===== config.mk =====
export PLATFORM = asap7
export DESIGN_NAME = wb_stage_unit
export DESIGN_NICKNAME = d
export VERILOG_FILES = /design/src/rtl/wb_stage_unit_pkg.sv /design/src/rtl/wb_stage_unit_load_align.sv /design/src/rtl/wb_stage_unit.sv
export SDC_FILE = /design/constraint.sdc
export NUM_CORES = 1
export LEC_CHECK = 0
export ABC_AREA = 1
export BUFFER_PORTS_ARGS = -buffer_cell BUFx3_ASAP7_75t_R
export CAP_MARGIN = 20
export CORE_MARGIN = 0.75
export CORE_UTILIZATION = 61
export CORNER = TC
export CTS_BUF_LIST = BUFx4_ASAP7_75t_R
export DETAILED_ROUTE_END_ITERATION = 16
export GPL_ROUTABILITY_DRIVEN = 1
export PLACE_DENSITY_LB_ADDON = 0.08
export SLEW_MARGIN = 20
export SYNTH_ARGS = -nofsm -noshare
export SYNTH_HDL_FRONTEND = slang
export SYNTH_SLANG_ARGS = --single-unit

===== constraint.sdc =====
# times in ps, capacitances in fF
create_clock -name clk -period 480 [get_ports clk]
set_input_delay 24 -clock clk [delete_from_list [all_inputs] [get_ports clk]]
set_output_delay 24 -clock clk [all_outputs]
set_load 1 [all_outputs]

===== src/rtl/wb_stage_unit_pkg.sv =====
// Shared RISC-V writeback definitions: datapath word, writeback source select, load funct3 codes.
package RISCV_pkg;
  localparam int XLEN = 32;

  typedef logic [XLEN-1:0] word_t;

  // 2'b11 is not named: the writeback mux treats it as ALU.
  typedef enum logic [1:0] {
    WB_ALU = 2'b00,
    WB_MEM = 2'b01,
    WB_PC4 = 2'b10
  } wb_sel_t;

  localparam logic [2:0] F3_LB  = 3'b000;
  localparam logic [2:0] F3_LH  = 3'b001;
  localparam logic [2:0] F3_LW  = 3'b010;
  localparam logic [2:0] F3_LBU = 3'b100;
  localparam logic [2:0] F3_LHU = 3'b101;
endpackage


===== src/rtl/wb_stage_unit_load_align.sv =====
// Load data aligner: picks the byte/half lane from the raw memory word, extends it, flags misalignment.
module load_align
  import RISCV_pkg::*;
#(
  parameter int XLEN = 32
) (
  input  logic [XLEN-1:0] mem_rdata,
  input  logic [2:0]      funct3,
  input  logic [1:0]      addr_lo,
  output logic [XLEN-1:0] aligned,
  output logic            misalign
);
  logic [XLEN-1:0] byte_sh, half_sh;

  assign byte_sh = mem_rdata >> {addr_lo, 3'b000};
  assign half_sh = mem_rdata >> {addr_lo[1], 4'b0000};

  always_comb begin
    aligned  = mem_rdata;
    misalign = 1'b0;
    case (funct3)
      F3_LB:  aligned = {{(XLEN-8){byte_sh[7]}}, byte_sh[7:0]};
      F3_LBU: aligned = {{(XLEN-8){1'b0}}, byte_sh[7:0]};
      F3_LH: begin
        aligned  = {{(XLEN-16){half_sh[15]}}, half_sh[15:0]};
        misalign = addr_lo[0];
      end
      F3_LHU: begin
        aligned  = {{(XLEN-16){1'b0}}, half_sh[15:0]};
        misalign = addr_lo[0];
      end
      // LW and every unassigned encoding behave as a full-word load
      default: misalign = |addr_lo;
    endcase
  end
endmodule


===== src/rtl/wb_stage_unit.sv =====
// MEM/WB pipeline register and register-file write port driver with retire counter.
// Optional same-cycle register-file bypass toward ID when WB_BYPASS_EN is defined.
module wb_stage_unit
  import RISCV_pkg::*;
#(
  parameter int XLEN      = 32,
  parameter int RET_CNT_W = 64
) (
  input  logic                 clk,
  input  logic                 rst,
  input  logic                 stall_i,
  input  logic                 flush_i,
  input  logic                 valid_4,
  input  logic                 reg_wr_4,
  input  logic [4:0]           rd_4,
  input  logic [1:0]           wb_sel_4,
  input  logic [2:0]           funct3_4,
  input  logic [1:0]           addr_lo_4,
  input  logic [XLEN-1:0]      alu_res_4,
  input  logic [XLEN-1:0]      mem_rdata_4,
  input  logic [XLEN-1:0]      pc_plus4_4,
  output logic                 valid_5,
  output logic                 wr_5,
  output logic [4:0]           rd_5,
  output logic [XLEN-1:0]      write_data_5,
  output logic                 misalign_5,
  output logic [RET_CNT_W-1:0] retire_cnt
`ifdef WB_BYPASS_EN
  ,
  input  logic [4:0]           rs1_2,
  input  logic [4:0]           rs2_2,
  input  logic [XLEN-1:0]      rdat1_2,
  input  logic [XLEN-1:0]      rdat2_2,
  output logic [XLEN-1:0]      fwd1_2,
  output logic [XLEN-1:0]      fwd2_2
`endif
);
  logic [XLEN-1:0] ld_data, wb_data;
  logic            ld_mis, mis, wr_en;

  load_align #(.XLEN(XLEN)) u_align (
    .mem_rdata (mem_rdata_4),
    .funct3    (funct3_4),
    .addr_lo   (addr_lo_4),
    .aligned   (ld_data),
    .misalign  (ld_mis)
  );

  always_comb begin
    case (wb_sel_4)
      WB_MEM:  wb_data = ld_data;
      WB_PC4:  wb_data = pc_plus4_4;
      default: wb_data = alu_res_4;
    endcase
    // Alignment only matters for instructions that actually write back a load
    mis   = valid_4 && (wb_sel_4 == WB_MEM) && ld_mis;
    wr_en = valid_4 && reg_wr_4 && (rd_4 != 5'd0) && !mis;
  end

  always_ff @(posedge clk or posedge rst) begin
    if (rst) begin
      valid_5      <= 1'b0;
      wr_5         <= 1'b0;
      misalign_5   <= 1'b0;
      rd_5         <= '0;
      write_data_5 <= '0;
      retire_cnt   <= '0;
    end else if (flush_i) begin
      valid_5    <= 1'b0;
      wr_5       <= 1'b0;
      misalign_5 <= 1'b0;
    end else if (!stall_i) begin
      valid_5      <= valid_4;
      wr_5         <= wr_en;
      misalign_5   <= mis;
      rd_5         <= rd_4;
      write_data_5 <= wb_data;
      if (valid_4 && !mis) retire_cnt <= retire_cnt + 1'b1;
    end
  end

`ifdef WB_BYPASS_EN
  assign fwd1_2 = (wr_5 && (rd_5 == rs1_2)) ? write_data_5 : rdat1_2;
  assign fwd2_2 = (wr_5 && (rd_5 == rs2_2)) ? write_data_5 : rdat2_2;
`endif
endmodule


Yosys cells after proc, flatten, opt, wreduce, memory -nomap -nowiden. Cells that the tools add are included.

Add/sub/neg operators: 1. Eq/ne operators: 6. Shift-type cells: 2. Muxes and demuxes: 9. Bitwise operators: 2. Reductions and logical operators: 14.

Operator list (number): one-hot mux 32 bit (4 select lines) (1); adder 64 x 1 -> 64 bit, second input constant (1); one-hot mux 32 bit (2 select lines) (1); >> shifter 32 x 5 -> 16 bit (1); >> shifter 32 x 5 -> 8 bit (1); == test 3 bit, second input constant (2); logical AND 1 bit (6); two-way mux 1 bit (6); OR reduction 2 bit (3); nonzero test 5 bit (1); == test 3 x 1 -> 1 bit, second input constant (1); logical NOT 3 bit (1); AND reduction 3 bit (1); == test 2 x 1 -> 1 bit, second input constant (1); == test 2 bit, second input constant (1); != test 2 x 1 -> 1 bit, second input constant (1); inverter 1 bit (2); one-hot mux 1 bit (2 select lines) (1); AND reduction 2 bit (1); logical NOT 1 bit (1).

Flip-flop bits (word level): 104. Word-level logic and storage cells: 40.

Logic depth before layout (Yosys ltp). Gate-level depths: netlist (run 1).

Depth after elaboration: 8. Gate-level depth with buffers: 9.

Cells and area by module. From an unflattened synthesis (run 1), not the netlist that was laid out.

Cells, all modules: 929. Area total of the unflattened synthesis: 120.781 µm².

Modules (own cells, without submodules): wb_stage_unit (times used 1, cells each 780, area an instance 103.445 µm², seq. area each 39.424 µm²); load_align (times used 1, cells each 149, area an instance 17.336 µm², seq. area each 0.000 µm²).

Worst setup path after synthesis (run 1). Ideal clock, no wire load.

Kind: register to register. Start: reg retire_cnt[1]. End: reg retire_cnt[55]. Data arrival time: 261.6 ps. Data required time: 456.2 ps. Path slack: 194.6 ps. Stages on the path, launching flop included: 9. Path buffers: 0. Cells stage by stage: DFFASRHQNx1 > NOR2x1 > NAND2x1 > NOR2x2 > NAND2x1 > NOR2x1 > NAND2x1 > XOR2x2 > OAI21x1.

Longest elaborated chain between the ends: 1.

Ends and longest elaborated chain: start, declared (RTL line wb_stage_unit.sv:27) `output logic [RET_CNT_W-1:0] retire_cnt`; start signal, assigned (RTL line wb_stage_unit.sv:78) `if (valid_4 && !mis) retire_cnt <= retire_cnt + 1'b1;`; adder 64 x 1 -> 64 bit (RTL line wb_stage_unit.sv:78).

Every way passes these cells. A chain may end at the register's enable or synchronous reset.

Worst setup path after layout (run 1).
Start: reg retire_cnt[1]. End: reg retire_cnt[43].

The elaborated chain is that of the path after synthesis.

==> impl_metrics.py, run 1 <==
metrics = {
    "sta": {
        "worst_slew_pin_slew_ps": 213,
        "fin_skew_ps": 5.95,
        "report.final.slew_viol_count": 0,
        "post-route-period-util": 0.673,
        "fin_ws_ps": 157,
        "fmax_mhz": 3100,
        "max_slew_margin": 0.335,
        "period_needed_ps": 323,
        "setup_violations": 0,
        "setup_tns_ps": 0,
        "finalHoldViolCount": 0,
        "rsz0062_at_grt": "no",
    },
    "synth": {
        "synthTopCellsByArea": "DFFASRHQNx1 (34%), NOR2x1 (14%), NAND2x1 (11%)",
        "ys_ff_latch": 104,
        "synth_top_area_frac": 0.344,
        "synth_area_um2": 114,
        "syn_avg_cell_area_um2": 0.130,
        "syn_inst": 881,
        "synth.distinct_cells": 36,
        "synth_top_area_cell": "DFFASRHQNx1",
        "synth_sequential_area_ratio": 0.344,
        "synth_flop_cell": "DFFASRHQNx1",
        "ys.warnings.count": 1,
        "synthArstFlopShare": 1.00,
    },
    "cts": {
        "worst_skew_pair.late_latency_ps": 69,
        "clkTransAtPathRegs_ps": 35,
        "h-tree-depth": 3,
        "numCtsBuffers": 9,
        "postCtsSetupRepairBufs": 0,
        "clk_path_buf_depth": 2,
        "cts_tree": "done",
        "cts.sinks": 104,
        "cts-root-buf": "BUFx4",
    },
    "critical_path": {
        "reg2reg_to": "retire_cnt[43]",
        "worst-path-max-fanout": 6,
        "startpoint_type": "flip-flop",
        "end_kind": "flip-flop",
        "worstSetupPathType": "flip-flop to flip-flop",
        "reg2reg_depth": 8,
        "worst_r2r_startpoint": "retire_cnt[1]",
        "arrival_ps": 376,
        "cp.required_ps": 533,
        "ff2ff_setup_slack_ps": 157,
    },
    "global_routing": {
        "grt_usage": 0.156,
        "grt_max_degree": 63,
        "grt_pass1_wl_mm": 4.55,
        "grt_overflow": 0,
        "first_global_vias": 9339,
    },
    "power": {
        "p_leak_nw": 116,
        "power.density_nw_per_um2": 4500,
        "max-vdd-ir-drop_mv": 1.93,
    },
    "drt": {
        "totalWireLength_mm": 2.92,
        "dr.pass1.iters": 5,
        "drc": 0,
        "ant_nets": 0,
        "viasPerCell": 6.70,
        "dr.first_iter.drc_count": 202,
        "wl_per_cell_um": 2.03,
        "vias": 9615,
    },
    "place": {
        "gp_congestion": 0.591,
        "portBuffers": 217,
        "place_inst": 1281,
        "place_area_um2": 139,
        "dp_slack_ps": 141,
        "place_hpwl_mm": 2.12,
    },
    "finish": {
        "area_delta_synth_final_pct": 32.1,
        "final_cell_mix": "BUFx3 (223), NOR2x1 (179), NAND2x1 (139)",
        "design_area_um2": 151,
        "fin_util": 0.820,
        "layout_commonest_cell": "BUFx3",
        "nets": 1444,
        "layout-drive-gt1-share": 0.377,
        "fill_cells": 900,
        "finalNonFillerCells": 1435,
        "antenna_cells": 0,
    },
    "job": {
        "maxCapViolations": 0,
    },
    "floorplanning": {
        "initial_core_util": 0.621,
        "die-height_um": 15.2,
        "dieWidth_um": 15.2,
        "ios": 218,
        "coreArea_um2": 184,
        "row_count": 50,
        "die_area_um2": 231,
    },
    "status": {
        "outcome": "finished clean",
    },
    "min_path": {
        "hold_path_depth": 5,
        "hp-class": "primary input to flip-flop",
        "hold_start": "pc_plus4_4[10]",
        "hold_end": "write_data_5[10]",
    },
}
-- where the power goes --
part | internal, mW | total [mW] | switching [mW]
clock network | 0.0463 | 0.143 | 0.0962
registers | 0.237 | 0.266 | 0.0291
logic | 0.133 | 0.272 | 0.139
-- synth_stat cells, drive strengths merged, types with 2 or more instances --
cell type / instances
AOI21: 36
NAND2: 142
OAI21: 38
NAND3: 9
OA22: 6
AOI22: 9
OR4: 6
BUF: 28
INV: 132
XOR2: 56
NOR2: 182
AO32: 2
AND3: 11
OR3: 4
DFFASRHQN: 104
AO22: 3
NOR3: 8
AOI221: 26
OA21: 12
AO221: 6
AND2: 33
AO21: 22
-- worst max-delay path by stage --
stage | start | to | cells past startpoint
after global routing | retire_cnt[1] | retire_cnt[43] | 8
final | retire_cnt[1] | retire_cnt[43] | 8
after global placement | funct3_4[1] | retire_cnt[12] | 8
after floorplan | rst | misalign_5 | 1
after CTS | retire_cnt[1] | retire_cnt[43] | 8
after detailed placement | funct3_4[1] | retire_cnt[9] | 9
-- final cells by class --
class	count	area, um^2	area share
clock buffer	10	1.02	0.00675
clock inverter	6	0.860	0.00569
timing repair buffer	363	29.9	0.197
inverter	132	5.92	0.0391
tie	104	4.55	0.0301
tap	100	2.92	0.0193
sequential	104	39.4	0.261
multi-input combinational	616	66.7	0.441
-- stage by stage --
| stage | hold WS, ps | power [mW] |
|---|---|---|
| after floorplan | 31.9 | 0.429 |
| after global placement | 48.2 | 0.511 |
| after detailed placement | 48.7 | 0.513 |
| after CTS | 1.05 | 0.675 |
| after global routing | 0.00975 | 0.701 |
| final | 2.41 | 0.680 |
-- routing by layer --
layer | up-vias | global-route usage | routed length, um
M7 | - | 0 | 0
M1 | 3577 | - | -
M5 | 0 | 0.0397 | 115
M2 | 5145 | 0.310 | 884
M4 | 148 | 0.0542 | 356
M3 | 745 | 0.352 | 1560
M6 | 0 | 0 | 0
-- kinds of logic after synthesis --
kind of cell / after synthesis / share of synthesized area
AOI/OAI and AO/OA: 162 / 0.184
xor gates and xnor gates: 56 / 0.0784
buffers and inverters: 160 / 0.0726
DFF: 104 / 0.344
other: 1 / 0.000382
and+or+nand+nor: 398 / 0.320
-- registers in the layout, indices dropped and copies added (netlist names) --
| name | flops |
|---|---|
| wr_5 | 1 |
| write_data_5 | 32 |
| rd_5 | 5 |
| misalign_5 | 1 |
| valid_5 | 1 |
| retire_cnt | 64 |
-- critical path, stage by stage (launching register included) --
cell and delay [ps]:
DFFASRHQNx1 82, NOR2x1 30, NAND2x1 30, NOR2x2 31, NAND2x1 29, NOR2x1 24
NAND2x1 23, NOR2x1 19, XOR2x2 35
-- repair_timing --
action                                 in CTS  in global routing
hold buffers                              136                  2
gates resized for setup                     0                  0
endpoints found under the hold margin      96                  2
Power figures use the tool's default switching activity.
==> inputs of run 2 (changes only) <==
Settings changed: ABC_AREA 1 to 0, CORE_UTILIZATION 61 to 50.
Clock period 480 ps to 285 ps, I/O delays scaled along.
==> run 2 against run 1 <==
  * The run now ends with negative setup slack unresolved
  * Combinational power increased by 46%
  * Count of clock-buffer cells in the layout decreased by 1
  * Sequential power increased by 50%
  * Critical path type unchanged
  * Critical endpoint is now retire_cnt[54]
  * Critical path depth decreased by 2
  * Die area increased by 4.8%
  * Maximum frequency decreased by 8.7%
  * Global-route usage decreased by 2.7 points
  * Core utilization decreased by 7.8 points
  * Cell area decreased by 5.1%
  * Largest power group is now sequential cells
  * Worst setup slack got worse by 230 ps
==> impl_metrics.py, run 2 <==
metrics = {
    "cts": {
        "cts.sinks": 104,
        "h-tree-depth": 3,
        "cts-root-buf": "BUFx4",
        "worst_skew_pair.late_latency_ps": 69,
        "clkTransAtPathRegs_ps": 29,
        "cts_tree": "done",
        "clk_path_buf_depth": 2,
        "numCtsBuffers": 9,
    },
    "sta": {
        "setup_violations": 54,
        "finalHoldViolCount": 0,
        "fin_ws_ps": -68.6,
        "period_needed_ps": 354,
        "fin_skew_ps": 6.32,
        "worst_slew_pin_slew_ps": 118,
        "rsz0062_at_grt": "yes",
        "post-route-period-util": 1.24,
        "max_slew_margin": 0.630,
        "fmax_mhz": 2830,
        "report.final.slew_viol_count": 0,
    },
    "global_routing": {
        "grt_usage": 0.129,
        "top_usage_layer": "M2",
        "grt_util_m2": 0.327,
        "m3_usage": 0.231,
        "grt_max_degree": 46,
        "grt_pass1_wl_mm": 4.05,
        "grt_overflow": 0,
        "first_global_vias": 8321,
        "m4_usage": 0.0385,
    },
    "critical_path": {
        "critical-path-max-stage-delay_ps": 69,
        "cp.required_ps": 338,
        "startpoint_type": "flip-flop",
        "worstSetupPathType": "flip-flop to flip-flop",
        "critPathTopFamily": "simple AND/OR/NAND/NOR gates",
        "crit_top_cell": "OR4x1",
        "end_kind": "flip-flop",
        "crit_buf_inv": 0,
        "path_cells": "OR4x1 -> OR4x1 -> OR4x1 -> OR5x1 -> OR4x1 -> XNOR2x2",
        "worst-path-max-fanout": 3,
        "slowest_stage": "DFFASRHQNx1",
        "arrival_ps": 406,
    },
    "synth": {
        "synth_comb_area_leader": "compound AO/OA/AOI/OAI gates",
        "syn_inst": 718,
        "synthArstFlopShare": 1.00,
        "synth.most_common_cell": "INVx1",
        "synth_compound_area_frac": 0.222,
        "synthTopCellsByArea": "DFFASRHQNx1 (40%), XNOR2x2 (9.9%), AO21x1 (5.6%)",
        "synth-simple-area-share": 0.198,
        "synth_area_um2": 98.9,
        "synthTopCellsByCount": "INVx1 (116), DFFASRHQNx1 (104), AO21x1 (63)",
        "synth_top_area_frac": 0.399,
        "synthAdderAreaFrac": 0,
        "ys_ff_latch": 104,
        "synth_top_area_cell": "DFFASRHQNx1",
        "synthXorXnorAreaFrac": 0.103,
        "synth_sequential_area_ratio": 0.399,
        "ys.warnings.count": 1,
        "syn_avg_cell_area_um2": 0.138,
        "synth.distinct_cells": 26,
        "synth_flop_cell": "DFFASRHQNx1",
    },
    "drt": {
        "viasPerCell": 6.78,
        "dr.pass1.iters": 4,
        "dr.first_iter.drc_count": 285,
        "drc": 0,
        "ant_nets": 0,
        "wl_per_cell_um": 1.96,
        "totalWireLength_mm": 2.63,
        "vias": 9080,
    },
    "min_path": {
        "hp-class": "primary input to flip-flop",
    },
    "finish": {
        "finalNonFillerCells": 1339,
        "largest_reg_flops": 64,
        "nets": 1347,
        "fill_cells": 1045,
        "largest_register": "retire_cnt",
        "top_regs": "retire_cnt x64, write_data_5 x32, rd_5 x5",
        "antenna_cells": 0,
        "design_area_um2": 144,
        "area_delta_synth_final_pct": 45.2,
        "layout_commonest_cell": "BUFx3",
        "layout-drive-gt1-share": 0.502,
        "final_cell_mix": "BUFx3 (345), INVx1 (115), DFFASRHQNx1 (104), TIEHIx1 (104), BUFx2 (79)",
    },
    "place": {
        "place_area_um2": 133,
        "portBuffers": 217,
        "gp_congestion": 0.621,
        "place_hpwl_mm": 2.00,
        "place_inst": 1219,
    },
    "job": {
        "maxCapViolations": 0,
    },
    "floorplanning": {
        "die-height_um": 15.6,
        "die_area_um2": 242,
        "coreArea_um2": 193,
        "initial_core_util": 0.511,
        "ios": 218,
        "row_count": 51,
        "dieWidth_um": 15.6,
    },
    "status": {
        "outcome": "finished with violations",
        "violations": "negative setup slack",
    },
    "power": {
        "power.density_nw_per_um2": 7080,
        "p_leak_nw": 125,
        "max-vdd-ir-drop_mv": 3.17,
    },
}
-- run 2: cell count changes in the layout (fill, tap and decap cells not counted), sizes merged, moves of 41 or more --
cell   delta
NAND2   -122
XNOR2    +63
XOR2     -56
OR4      +46
BUF      +73
NOR2    -168
AO21     +41
-- run 2: cell type report --
type	count	area (um^2)	share of cell area
multi-input cells	461	51.9	0.362
flip-flops and latches	104	39.4	0.275
repair buffers	437	37.9	0.264
inverters	116	5.10	0.0356
tie cells	104	4.55	0.0317
well taps	102	2.97	0.0207
clock buffers	9	0.919	0.00640
clock inverters	6	0.758	0.00528
-- run 2: metal layers --
layer	wire length, um	up-vias
M3	1160	820
M4	389	140
M2	958	4700
M5	119	0
M1	-	3420
M7	0	-
M6	0	0
-- run 2: kinds of logic after synthesis --
| group | count (synthesis) |
|---|---|
| and+or+nand+nor | 210 |
| AOI/OAI and AO/OA | 188 |
| other | 1 |
| DFF | 104 |
| xor gates and xnor gates | 63 |
| buffers and inverters | 152 |
-- run 2: repair_timing --
| item | 4_1_cts | 5_1_grt |
|---|---|---|
| gates resized for setup | 8 | 7 |
| endpoints found under the hold margin | 73 | 1 |
| setup buffers | 18 | 13 |
| cloned | 0 | 0 |
| endpoints found under the setup margin | 53 | 55 |
| pin swaps | 58 | 16 |
| hold buffers | 78 | 1 |
-- run 2: worst paths after layout --
path,slack (ps),from,end,cells after the start
worst max register to register,-69,retire_cnt[6],retire_cnt[54],6
worst min register to register,71,rd_5[1],rd_5[1],2
min in group asynchronous,17,rst,retire_cnt[30],6
worst max-delay path,-69,retire_cnt[6],retire_cnt[54],6
worst min-delay path,5,flush_i,misalign_5,4
max in group asynchronous,179,rst,retire_cnt[1],7
-- run 2: per-stage QoR --
step	TNS (ps)	hold WS, ps	power [mW]	worst slack, ps	utilization
after floorplan	-1676	26.0	0.609	-72.6	-
after global placement	-2165	38.4	0.769	-64.8	0.689
after detailed placement	-2300	38.1	0.770	-67.1	0.689
after CTS	-2218	1.05	1.01	-65.3	0.736
after global routing	-2790	0.670	1.05	-74.3	0.742
final	-2490	5.43	1.02	-68.6	0.742
-- run 2: power breakdown --
part           switching, mW  total, mW  internal, mW
clock                  0.151      0.220        0.0690
sequential            0.0222      0.399         0.376
combinational          0.170      0.397         0.227
-- run 2: worst min-delay path, cell delays in order --
cell	delay, ps
BUFx3	13
BUFx3	20
INVx1	14
AO32x1	27
